<file path="src/rtl/aes_subbyte_ctrl.sv">
// SubBytes handshake initiator. It runs one op at a time: accept a state word, pulse
// sub_start, wait for sub_ready or a timeout, then hold the result until downstream accepts it.
module aes_subbyte_ctrl #(
    parameter int DATA_W  = 128,
    parameter int TIMEOUT = 64,
    parameter int CNT_W   = 16
) (
    input  logic              clk,
    input  logic              rst,
    input  logic              in_valid,
    output logic              in_ready,
    input  logic [DATA_W-1:0] in_data,
    input  logic              in_en_de,
    output logic              sub_start,
    output logic              sub_en_de,
    output logic [DATA_W-1:0] sub_data_in,
    input  logic              sub_ready,
    input  logic [DATA_W-1:0] sub_data_out,
    output logic              out_valid,
    input  logic              out_ready,
    output logic [DATA_W-1:0] out_data,
    output logic              out_err,
    output logic              busy,
    output logic [CNT_W-1:0]  done_cnt,
    output logic [CNT_W-1:0]  err_cnt
);

    localparam int TW = $clog2(TIMEOUT);
    localparam logic [TW-1:0] TMO_LAST = TW'(TIMEOUT - 1);

    typedef enum logic [1:0] {IDLE, START, WAIT, HOLD} state_e;

    state_e            state_q, state_d;
    logic [DATA_W-1:0] sub_data_q, sub_data_d;
    logic              en_de_q, en_de_d;
    logic [DATA_W-1:0] out_data_q, out_data_d;
    logic              out_err_q, out_err_d;
    logic [TW-1:0]     tmo_q, tmo_d;
    logic [CNT_W-1:0]  done_q, done_d;
    logic [CNT_W-1:0]  err_q, err_d;

    always_comb begin
        // NOTE: every signal gets a default first so no path leaves it unassigned (no latches).
        state_d    = state_q;
        sub_data_d = sub_data_q;
        en_de_d    = en_de_q;
        out_data_d = out_data_q;
        out_err_d  = out_err_q;
        tmo_d      = tmo_q;
        done_d     = done_q;
        err_d      = err_q;
        in_ready   = 1'b0;

        case (state_q)
            IDLE: begin
                in_ready = 1'b1;
                if (in_valid) begin
                    sub_data_d = in_data;
                    en_de_d    = in_en_de;
                    state_d    = START;
                end
            end
            START: begin
                tmo_d   = '0;
                state_d = WAIT;
            end
            WAIT: begin
                tmo_d = tmo_q + TW'(1);
                // A response landing on the timeout cycle still counts as a success.
                if (sub_ready) begin
                    out_data_d = sub_data_out;
                    out_err_d  = 1'b0;
                    done_d     = (done_q == '1) ? done_q : done_q + CNT_W'(1);
                    state_d    = HOLD;
                end else if (tmo_q == TMO_LAST) begin
                    out_data_d = '0;
                    out_err_d  = 1'b1;
                    err_d      = (err_q == '1) ? err_q : err_q + CNT_W'(1);
                    state_d    = HOLD;
                end
            end
            HOLD: begin
                // The output handshake cycle can also accept the next word.
                in_ready = out_ready;
                if (out_ready) begin
                    if (in_valid) begin
                        sub_data_d = in_data;
                        en_de_d    = in_en_de;
                        state_d    = START;
                    end else begin
                        state_d = IDLE;
                    end
                end
            end
            default: state_d = IDLE;
        endcase
    end

    always_ff @(posedge clk or posedge rst) begin
        if (rst) begin
            state_q    <= IDLE;
            // NOTE: the wide data registers are reset as well, because their values are visible at the ports.
            sub_data_q <= '0;
            en_de_q    <= 1'b0;
            out_data_q <= '0;
            out_err_q  <= 1'b0;
            tmo_q      <= '0;
            done_q     <= '0;
            err_q      <= '0;
        end else begin
            // NOTE: state is updated with non-blocking assignments only.
            state_q    <= state_d;
            sub_data_q <= sub_data_d;
            en_de_q    <= en_de_d;
            out_data_q <= out_data_d;
            out_err_q  <= out_err_d;
            tmo_q      <= tmo_d;
            done_q     <= done_d;
            err_q      <= err_d;
        end
    end

    assign sub_start   = (state_q == START);
    assign out_valid   = (state_q == HOLD);
    assign busy        = (state_q != IDLE);
    assign sub_data_in = sub_data_q;
    assign sub_en_de   = en_de_q;
    assign out_data    = out_data_q;
    assign out_err     = out_err_q;
    assign done_cnt    = done_q;
    assign err_cnt     = err_q;

endmodule

</file>
<file path="config.mk">
export PLATFORM = asap7
export DESIGN_NAME = aes_subbyte_ctrl
export DESIGN_NICKNAME = d
export VERILOG_FILES = /design/src/rtl/aes_subbyte_ctrl.sv
export SDC_FILE = /design/constraint.sdc
export NUM_CORES = 1
export LEC_CHECK = 0
export BUFFER_PORTS_ARGS = -buffer_cell BUFx2_ASAP7_75t_R
export CAP_MARGIN = 25
export CORE_UTILIZATION = 44
export CORNER = WC
export DETAILED_ROUTE_END_ITERATION = 16
export PLACE_DENSITY = 0.72
export SLEW_MARGIN = 10
export SYNTH_ARGS = -nofsm -noshare
export SYNTH_HDL_FRONTEND = slang
export SYNTH_SLANG_ARGS = --single-unit
</file>
<file path="constraint.sdc">
# times in ps, capacitances in fF
create_clock -name clk -period 3920 [get_ports clk]
set_input_delay 784 -clock clk [delete_from_list [all_inputs] [get_ports clk]]
set_output_delay 784 -clock clk [all_outputs]
set_load 1 [all_outputs]
</file>
Yosys cells after proc, flatten, opt, wreduce, memory -nomap -nowiden
Cells that the tools add are included.
Widths: inputs -> output; s select.
{ "classes": {"n_reduce_logical": 10, "muxes": 18, "n_eq_ne": 9, "n_addsub": 3, "bitwise": 3} }
{ "op_table": {"columns": ["op", "n"], "rows": [
  ["$mux 128", 4],
  ["$pmux 128 s2", 1],
  ["$add 16x1->16 const B", 2],
  ["$eq 16x16->1 const B", 2],
  ["$pmux 6 s2", 1],
  ["$mux 2", 4],
  ["$pmux 2 s4", 1],
  ["$reduce_bool 2->1", 4],
  ["$add 6x1->6 const B", 1],
  ["$eq 6x6->1 const B", 1],
  ["$reduce_and 3->1", 2],
  ["$mux 1", 5],
  ["$eq 2x2->1 const B", 2],
  ["$pmux 1 s2", 2],
  ["$reduce_and 2->1", 2],
  ["$reduce_and 4->1", 1],
  ["$ne 3x3->1 const B", 1],
  ["$not 1->1", 3],
  ["$eq 2x1->1 const B", 1],
  ["$logic_not 2->1", 1],
  ["$ne 2x1->1 const B", 1],
  ["$ne 2x2->1 const B", 1]
]} }
{ "word_totals": {"output_inout_bits": 294, "wordCells": 51, "ff_bits": 298} }

Longest topological paths before layout
Gate-level depths: netlist of the first run.
{ "depth": {"word_depth": 4, "ltp_mapped": 7} }

Worst setup path before layout of the first run
OpenSTA, ideal clock, no wires.
{ "synth_timing": {"path_kind": "input to output", "startpoint": "input port out_ready", "endpoint": "output port in_ready", "path_stages": 4, "t_arrival_ps": 940.1, "required_ps": 3136.0, "slack_ps": 2195.9, "path_buffers": 2, "path_cell_list": "NAND2x1 > OAI21x1 > BUFx2 > BUFx2"} }
{ "synth_via": {"elab_chain_len": 1} }
{ "synth_lines": {"columns": ["element", "line_no", "rtl"], "rows": [
  ["from (decl)", "20", "input logic out_ready,"],
  ["$pmux 1 s2", "54", "case (state_q)"],
  ["to (decl)", "11", "output logic in_ready,"]
]} }
Every way passes these cells.

Final worst setup path of the first run
Ends and elaborated chain as after synthesis.

==> results.sh, run 1 <==
export IMPL_peakVddDrop_mv=0.553
export IMPL_drtIter0Drc=423
export IMPL_grt_usage_pct=11.3
export IMPL_max_slew_margin_pct=8.17
export IMPL_drc=0
export IMPL_synth_seq_cells=298
export IMPL_htreeDepth=2
export IMPL_layout_min_cycle_time_ps=1803
export IMPL_worst_ep_required_time_ps=3136
export IMPL_nFillCells=2207
export IMPL_final_cells=2197
export IMPL_holdPathStages=1
export IMPL_synth_area_per_cell_sq_um=0.147
export IMPL_die_h_um=23.1
export IMPL_max_cap_viol_count=0
export IMPL_ys_warn_count=1
export IMPL_path_class="primary input to output port"
export IMPL_grt_ovfl_total=0
export IMPL_fin_worst_skew_ps=10.7
export IMPL_numCtsBuffers=38
export IMPL_root_buffer="BUFx4"
export IMPL_syn_to_final_growth_pct=27.5
export IMPL_dr_pass1_iters=4
export IMPL_synth_cells=1329
export IMPL_cts_tree="built"
export IMPL_ys_types=27
export IMPL_postLayoutCellArea_sq_um=249
export IMPL_syn_cell_area_sq_um=195
export IMPL_synth_xor_area_share_pct=2.00
export IMPL_setup_viol=0
export IMPL_hp_class="flop to flop"
export IMPL_worst_path_max_fanout=50
export IMPL_grt_pass1_wl_mm=7.70
export IMPL_status="complete, no violations"
export IMPL_synth_comb_area_leader="compound AO/OA/AOI/OAI gates"
export IMPL_hold_buffers=0
export IMPL_ant_nets=0
export IMPL_grt_max_degree=103
export IMPL_clk_path_buf_depth=3
export IMPL_rows=77
export IMPL_clock_sinks=298
export IMPL_port_buffers=555
export IMPL_worst_r2r_cell_count=8
export IMPL_slew_viol_final=0
export IMPL_clk_insertion_delay_late_ps=143
export IMPL_dieArea_sq_um=532
export IMPL_avgViaCountPerCell=6.88
export IMPL_endpoint_kind="output port"
export IMPL_leakage_nw=2170
export IMPL_vias=15126
export IMPL_yosysSeqAreaShare_pct=57.8
export IMPL_cts_clk_slew_worst_paths_ps=22
export IMPL_wl_per_cell_um=2.34
export IMPL_rsz0062_at_grt="no"
export IMPL_fmax_ghz=0.555
export IMPL_dieWidth_um=23.1
export IMPL_initial_utilization_pct=44.8
export IMPL_setup_tns_ps=0
export IMPL_cp_arrival_ps=1019
export IMPL_cts_resized=0
export IMPL_core_sq_um=437
export IMPL_diodes=0
export IMPL_drt_wl_total_mm=5.14
export IMPL_yosys_area_share_simple_pct=3.55
export IMPL_synthAdderAreaFrac_pct=0
export IMPL_dp_hpwl_mm=3.76
export IMPL_fin_nets=2278
export IMPL_post_cts_setup_buffer_count=0
export IMPL_drive_above_1_share_pct=39.5
export IMPL_post_place_cells=2128
export IMPL_synth_compound_area_share_pct=21.7
export IMPL_gp_congestion=0.574
export IMPL_place_area_sq_um=239
export IMPL_fin_crit_sh_pct=46.0
export IMPL_ios=556
export IMPL_power_density_nw_per_um2=1350
export IMPL_worst_pin_slew_ps=294
export IMPL_startpoint_type="primary input"
export IMPL_grt_pass1_vias=13664
export IMPL_hold_viol_final=0
state kept, by name, indices dropped and copies added, names as in the netlist:
signal       flops
err_cnt         16
sub_en_de        1
state_q          2
out_err          1
sub_data_in    128
done_cnt        16
tmo_q            6
out_data       128
power by group:
group	switching [mW]	internal (mW)	leakage (nW)
Clock	0.0249	0.0374	186
Sequential	0.0110	0.116	738
Combinational	0.0706	0.0745	1250
per-stage QoR:
step	setup WS [ps]	utilization [%]	total power [mW]	hold slack, ps
after global placement	2118	54.7	0.273	91.1
final	2117	57.0	0.337	90.9
after CTS	2119	57.0	0.337	91.5
after detailed placement	2119	54.7	0.275	91.6
after floorplan	1683	-	0.244	87.0
after global routing	2108	57.0	0.349	95.1
cells by family (layout without fill, tap and decap cells):
logic type | Yosys count | after routing
buffers and inverters | 520 | 937
DFF | 298 | 298
and+or+nand+nor | 72 | 72
other | 1 | 298
AOI/OAI and AO/OA | 414 | 414
xor gates and xnor gates | 24 | 24
per-layer routing:
| layer | vias to the layer above | wire length, um | track usage [%] |
|---|---|---|---|
| M5 | 2 | 285 | 3.60 |
| M6 | 0 | 0 | 0 |
| M2 | 8048 | 1600 | 25.3 |
| M4 | 286 | 1110 | 8.01 |
| M3 | 1470 | 2160 | 19.5 |
| M1 | 5320 | - | - |
| M7 | - | 0 | 0 |
cells in the final DEF, fill, tap and decap left out:
master / count
XNOR2x1: 4
BUFx10: 3
XNOR2x2: 20
NAND2x1: 5
NOR2x1: 10
OR5x1: 7
DFFASRHQNx1: 298
INVx4: 2
OR5x2: 2
AND2x2: 5
NAND2x2: 1
AND3x1: 5
OA211x2: 3
OR3x1: 15
AO32x1: 129
AO21x1: 137
BUFx2: 565
AOI21x1: 4
BUFx6f: 2
TIEHIx1: 298
BUFx8: 46
BUFx5: 7
OR4x1: 14
OA21x2: 134
INVx3: 1
OR2x2: 4
OAI22x1: 1
INVx1: 300
BUFx3: 4
OAI21x1: 6
BUFx4: 7
OR4x2: 2
AND4x1: 2
Yosys cell counts (all sizes together):
cell       instances  area share [%]
OA211              3            0.18
DFFASRHQN        298              58
OR5                9            0.55
OAI22              1           0.075
NOR2              10            0.45
BUF              219             8.2
AND3               5            0.22
OAI21              6            0.36
NAND2              6            0.30
AO21             137             6.1
AOI21              4            0.24
AND2               5            0.22
INV              301             6.7
AO32             129             7.7
OR4               16            0.85
OR2                4            0.18
OA21             134             7.0
TIEHI              1           0.022
XNOR2             24             2.0
AND4               2            0.10
OR3               15            0.67
path summary, 6_finish.rpt:
| kind | from | end | slack (ps) |
|---|---|---|---|
| max | out_ready | in_ready | 2117 |
| min | done_cnt[15] | done_cnt[15] | 91 |
| max reg2reg | state_q[0] | sub_data_in[110] | 3081 |
| min reg2reg | done_cnt[15] | done_cnt[15] | 91 |
| max in group asynchronous | rst | tmo_q[1] | 2820 |
| min in group asynchronous | rst | sub_data_in[52] | 685 |
area by class of cell:
class	count	area, sq um	share of cell area (%)
clock inverter	2	0.160	0.0644
tap	154	4.49	1.80
timing repair buffer	569	42.0	16.9
clock buffer	65	9.97	4.00
inverter	301	13.2	5.30
sequential	298	113	45.3
multi-input combinational	510	53.2	21.4
tie	298	13.0	5.23
worst max-delay path, stage by stage:
cell	delay, ps
BUFx2	21
NAND2x1	16
OAI21x1	21
BUFx3	101
BUFx2	64
No activity file was read; power rests on OpenSTA's default activity.
==> run 2, diff against run 1 <==
--- a/config.mk
+++ b/config.mk
@@ -10,7 +10,7 @@
 export CORE_UTILIZATION = 44
 export CORNER = WC
 export DETAILED_ROUTE_END_ITERATION = 16
-export PLACE_DENSITY = 0.72
+export PLACE_DENSITY = 0.75
 export SLEW_MARGIN = 10
 export SYNTH_ARGS = -nofsm -noshare
 export SYNTH_HDL_FRONTEND = slang
==> constraint.sdc (replaced) <==
# times in ps, capacitances in fF
create_clock -name clk -period 1526 [get_ports clk]
set_input_delay 305.2 -clock clk [delete_from_list [all_inputs] [get_ports clk]]
set_output_delay 305.2 -clock clk [all_outputs]
set_load 1 [all_outputs]
==> results.sh, run 2 (same netlist as run 1, synthesis figures left out) <==
export IMPL_status="complete, no violations"
export IMPL_endpoint_kind="flop"
export IMPL_clk_insertion_delay_late_ps=143
export IMPL_clk_path_buf_depth=3
export IMPL_grt_max_degree=127
export IMPL_ant_nets=0
export IMPL_p_total_mw=0.843
export IMPL_slowest_delay_ps=147
export IMPL_wl_per_cell_um=2.26
export IMPL_worst_path_max_fanout=87
export IMPL_power_density_nw_per_um2=3400
export IMPL_setup_viol=0
export IMPL_grt_ovfl_total=0
export IMPL_hold_viol_final=0
export IMPL_path_class="flop to flop"
export IMPL_fin_worst_skew_ps=10.7
export IMPL_leakage_nw=2140
export IMPL_grt_pass1_wl_mm=7.38
export IMPL_dieWidth_um=23.1
export IMPL_htreeDepth=2
export IMPL_grt_pass1_vias=13578
export IMPL_vias=14951
export IMPL_cts_resized=0
export IMPL_drtIter0Drc=435
export IMPL_numCtsBuffers=37
export IMPL_worst_pin_slew_ps=305
export IMPL_dr_pass1_iters=4
export IMPL_syn_to_final_growth_pct=26.6
export IMPL_cp_arrival_ps=1062
export IMPL_clock_sinks=298
export IMPL_crit_family="buffers and inverters"
export IMPL_dp_hpwl_mm=3.61
export IMPL_wl_m2_mm=1.54
export IMPL_die_h_um=23.1
export IMPL_startpoint_type="flop"
export IMPL_worst_path_buf_inv=4
export IMPL_fin_crit_sh_pct=62.6
export IMPL_root_buffer="BUFx4"
export IMPL_diodes=0
export IMPL_post_cts_setup_buffer_count=0
export IMPL_utilization_pct=56.7
export IMPL_peakVddDrop_mv=1.56
export IMPL_hp_class="flop to flop"
export IMPL_port_buffers=555
export IMPL_cts_tree="built"
export IMPL_avgViaCountPerCell=6.84
export IMPL_slowest_stage="DFFASRHQNx1"
export IMPL_max_slew_margin_pct=4.78
export IMPL_layout_commonest_cell="BUFx2"
export IMPL_fin_nets=2274
export IMPL_core_sq_um=437
export IMPL_gp_congestion=0.576
export IMPL_rows=77
export IMPL_cts_clk_slew_worst_paths_ps=22
export IMPL_dieArea_sq_um=532
export IMPL_hold_buffers=0
export IMPL_worst_ep_required_time_ps=1634
export IMPL_ios=556
export IMPL_rsz0062_at_grt="no"
export IMPL_place_area_sq_um=239
export IMPL_setup_tns_ps=0
export IMPL_postLayoutCellArea_sq_um=247
export IMPL_rrSetupSlack_ps=571
export IMPL_drc=0
export IMPL_grt_usage_pct=10.7
export IMPL_final_cell_mix="567 x BUFx2, 300 x INVx1, 298 x DFFASRHQNx1, 298 x TIEHIx1, 137 x AO21x1"
export IMPL_max_cap_viol_count=0
export IMPL_slew_viol_final=0
export IMPL_initial_utilization_pct=44.8
export IMPL_drt_wl_total_mm=4.93
export IMPL_path_cells="INVx1 -> NAND2x1 -> OAI21x1 -> BUFx2 -> NAND2x1 -> BUFx2 -> BUFx5 -> OA21x2"
export IMPL_dr_wl_m4_mm=1.05
export IMPL_dr_wl_m3_mm=2.07
export IMPL_layout_min_cycle_time_ps=955
export IMPL_drive_above_1_share_pct=39.3
export IMPL_fmax_ghz=1.05
run 2: cell types whose count changed in the layout (fill, tap and decap cells not counted), sizes merged:
cell  previous run  this run
BUF            634       625
INV            303       302
run 2: layout make-up:
class	count	area, sq um
Fill cell	2201	189
Clock inverter	1	0.0729
Timing Repair Buffer	566	41.7
Sequential cell	298	113
Tie cell	298	13.0
Inverter	301	13.2
Clock buffer	59	8.76
Tap cell	154	4.49
Multi-Input combinational cell	510	53.2
run 2: through the flow:
stage / std cells / hold WS, ps / setup WS [ps]
after floorplan: 1626 / 87.0 / 508
after global placement: 2127 / 91.1 / 529
after detailed placement: 2127 / 92.4 / 523
after CTS: 2187 / 92.4 / 597
after global routing: 2187 / 95.9 / 553
final: 2187 / 91.5 / 571
run 2: worst paths after layout:
kind,startpoint,cells past startpoint,endpoint
max,state_q[0],8,sub_data_in[112]
min,done_cnt[15],1,done_cnt[15]
max reg2reg,state_q[0],8,sub_data_in[112]
min reg2reg,done_cnt[15],1,done_cnt[15]
max in group asynchronous,rst,4,sub_data_in[122]
min in group asynchronous,rst,2,out_data[118]
run 2: per-layer routing:
layer | track usage (%) | part of all wire (%)
M7 | 0 | 0
M6 | 0 | 0
M5 | 3.51 | 5.6
M4 | 7.40 | 21
M3 | 18.6 | 42
M2 | 24.3 | 31
run 2: power breakdown:
| part | total, mW | leakage [nW] | internal, mW | switching [mW] |
|---|---|---|---|---|
| clock network | 0.145 | 160 | 0.0834 | 0.0612 |
| registers | 0.327 | 738 | 0.298 | 0.0277 |
| logic | 0.371 | 1240 | 0.190 | 0.179 |
==> run 3, diff against run 2 <==
==> constraint.sdc (replaced) <==
# times in ps, capacitances in fF
create_clock -name clk -period 820 [get_ports clk]
set_input_delay 164 -clock clk [delete_from_list [all_inputs] [get_ports clk]]
set_output_delay 164 -clock clk [all_outputs]
set_load 1 [all_outputs]
==> results.sh, run 3 (same netlist as run 1, synthesis figures left out) <==
export IMPL_status="finished, violations left"
export IMPL_violations="max-slew violations"
export IMPL_dr_pass1_iters=4
export IMPL_holdPathStages=2
export IMPL_clk_path_buf_depth=3
export IMPL_drive_above_1_share_pct=39.5
export IMPL_pre_cts_ws_ps=197
export IMPL_rows=77
export IMPL_dieArea_sq_um=532
export IMPL_setup_viol=0
export IMPL_fmax_ghz=1.41
export IMPL_grt_usage_pct=11.1
export IMPL_dieWidth_um=23.1
export IMPL_r2r_start="state_q[0]"
export IMPL_hold_buffers=0
export IMPL_slew_viol_final=38
export IMPL_nFillCells=2130
export IMPL_grt_pass1_wl_mm=7.63
export IMPL_hp_class="primary input to flop"
export IMPL_drc=0
export IMPL_cts_resized=0
export IMPL_clock_sinks=298
export IMPL_drt_wl_total_mm=5.05
export IMPL_min_delay_start="sub_data_out[36]"
export IMPL_worst_ep_required_time_ps=656
export IMPL_min_to="out_data[36]"
export IMPL_wl_m2_mm=1.52
export IMPL_dr_wl_m3_mm=2.17
export IMPL_fin_nets=2282
export IMPL_final_cell_mix="570 x BUFx2, 300 x INVx1, 298 x DFFASRHQNx1, 298 x TIEHIx1, 137 x AO21x1"
export IMPL_numCtsBuffers=37
export IMPL_root_buffer="BUFx4"
export IMPL_wl_per_cell_um=2.30
export IMPL_rsz0062_at_grt="no"
export IMPL_rr_endpoint="sub_data_in[113]"
export IMPL_dr_wl_m4_mm=1.10
export IMPL_power_density_nw_per_um2=6350
export IMPL_endpoint_kind="output port"
export IMPL_path_class="flop to output port"
export IMPL_hold_slack_ps=54.3
export IMPL_leakage_nw=2160
export IMPL_syn_to_final_growth_pct=27.2
export IMPL_ant_nets=0
export IMPL_post_cts_setup_buffer_count=0
export IMPL_hold_viol_final=0
export IMPL_grt_pass1_vias=13735
export IMPL_peakVddDrop_mv=2.83
export IMPL_fin_crit_sh_pct=86.6
export IMPL_cts_clk_slew_worst_paths_ps=25
export IMPL_grt_max_degree=105
export IMPL_startpoint_type="flop"
export IMPL_avgViaCountPerCell=6.88
export IMPL_worst_r2r_cell_count=6
export IMPL_clk_insertion_delay_late_ps=142
export IMPL_p_total_mw=1.58
export IMPL_layout_min_cycle_time_ps=710
export IMPL_max_slew_margin_pct=-5.00
export IMPL_worst_path_max_fanout=12
export IMPL_vias=15104
export IMPL_die_h_um=23.1
export IMPL_dp_hpwl_mm=3.78
export IMPL_initial_utilization_pct=44.8
export IMPL_layout_commonest_cell="BUFx2"
export IMPL_core_sq_um=437
export IMPL_cp_arrival_ps=546
export IMPL_grt_ovfl_total=0
export IMPL_rrSetupSlack_ps=157
export IMPL_ios=556
export IMPL_gp_congestion=0.579
export IMPL_timing_final_ws_setup_ps=110
export IMPL_diodes=0
export IMPL_cts_tree="built"
export IMPL_htreeDepth=2
export IMPL_port_buffers=555
export IMPL_setup_tns_ps=0
export IMPL_worst_pin_slew_ps=336
export IMPL_max_cap_viol_count=0
export IMPL_drtIter0Drc=441
export IMPL_utilization_pct=56.9
export IMPL_fin_worst_skew_ps=10.5
-- run 3: worst max-delay path by stage --
stage,slack [ps],to,depth (start not counted),from
2_1_floorplan,189,done_cnt[0],1,rst
3_3_place_gp,208,done_cnt[15],6,sub_ready
3_5_place_dp,197,sub_data_in[71],6,state_q[0]
4_1_cts,100,in_ready,4,state_q[0]
5_1_grt,73,in_ready,4,state_q[0]
6_report,110,in_ready,4,state_q[0]
-- run 3: layer usage --
metal	GRT usage (%)	share of wire (%)	up-vias
M7	0	0	-
M6	0	0	0
M5	3.18	5.2	0
M4	7.75	22	285
M3	19.7	43	1543
M2	24.7	30	7954
M1	-	-	5322
-- run 3: critical path: stages (launching register included) --
cell and delay [ps]:
DFFASRHQNx1 149, INVx1 79, NAND2x1 32, OAI21x1 79
BUFx2 61
-- run 3: final cells by class --
class / instances / area [sq um] / share of cell area (%)
clock buffer: 59 / 8.98 / 3.61
clock inverter: 2 / 0.146 / 0.0587
inverter: 301 / 13.3 / 5.36
multi-input combinational: 510 / 53.2 / 21.4
sequential: 298 / 113 / 45.4
tap: 154 / 4.49 / 1.81
tie: 298 / 13.0 / 5.24
timing repair buffer: 574 / 42.4 / 17.1
-- run 3: where the power goes --
group	total (mW)	switching, mW	internal (mW)
logic	0.693	0.335	0.356
registers	0.608	0.0524	0.555
clock network	0.277	0.115	0.161
-- run 3: through the flow --
stage / area, sq um / instances
after detailed placement: 239 / 2135
final: 249 / 2196
after global placement: 239 / 2135
after global routing: 249 / 2196
after CTS: 249 / 2196
after floorplan: 208 / 1626
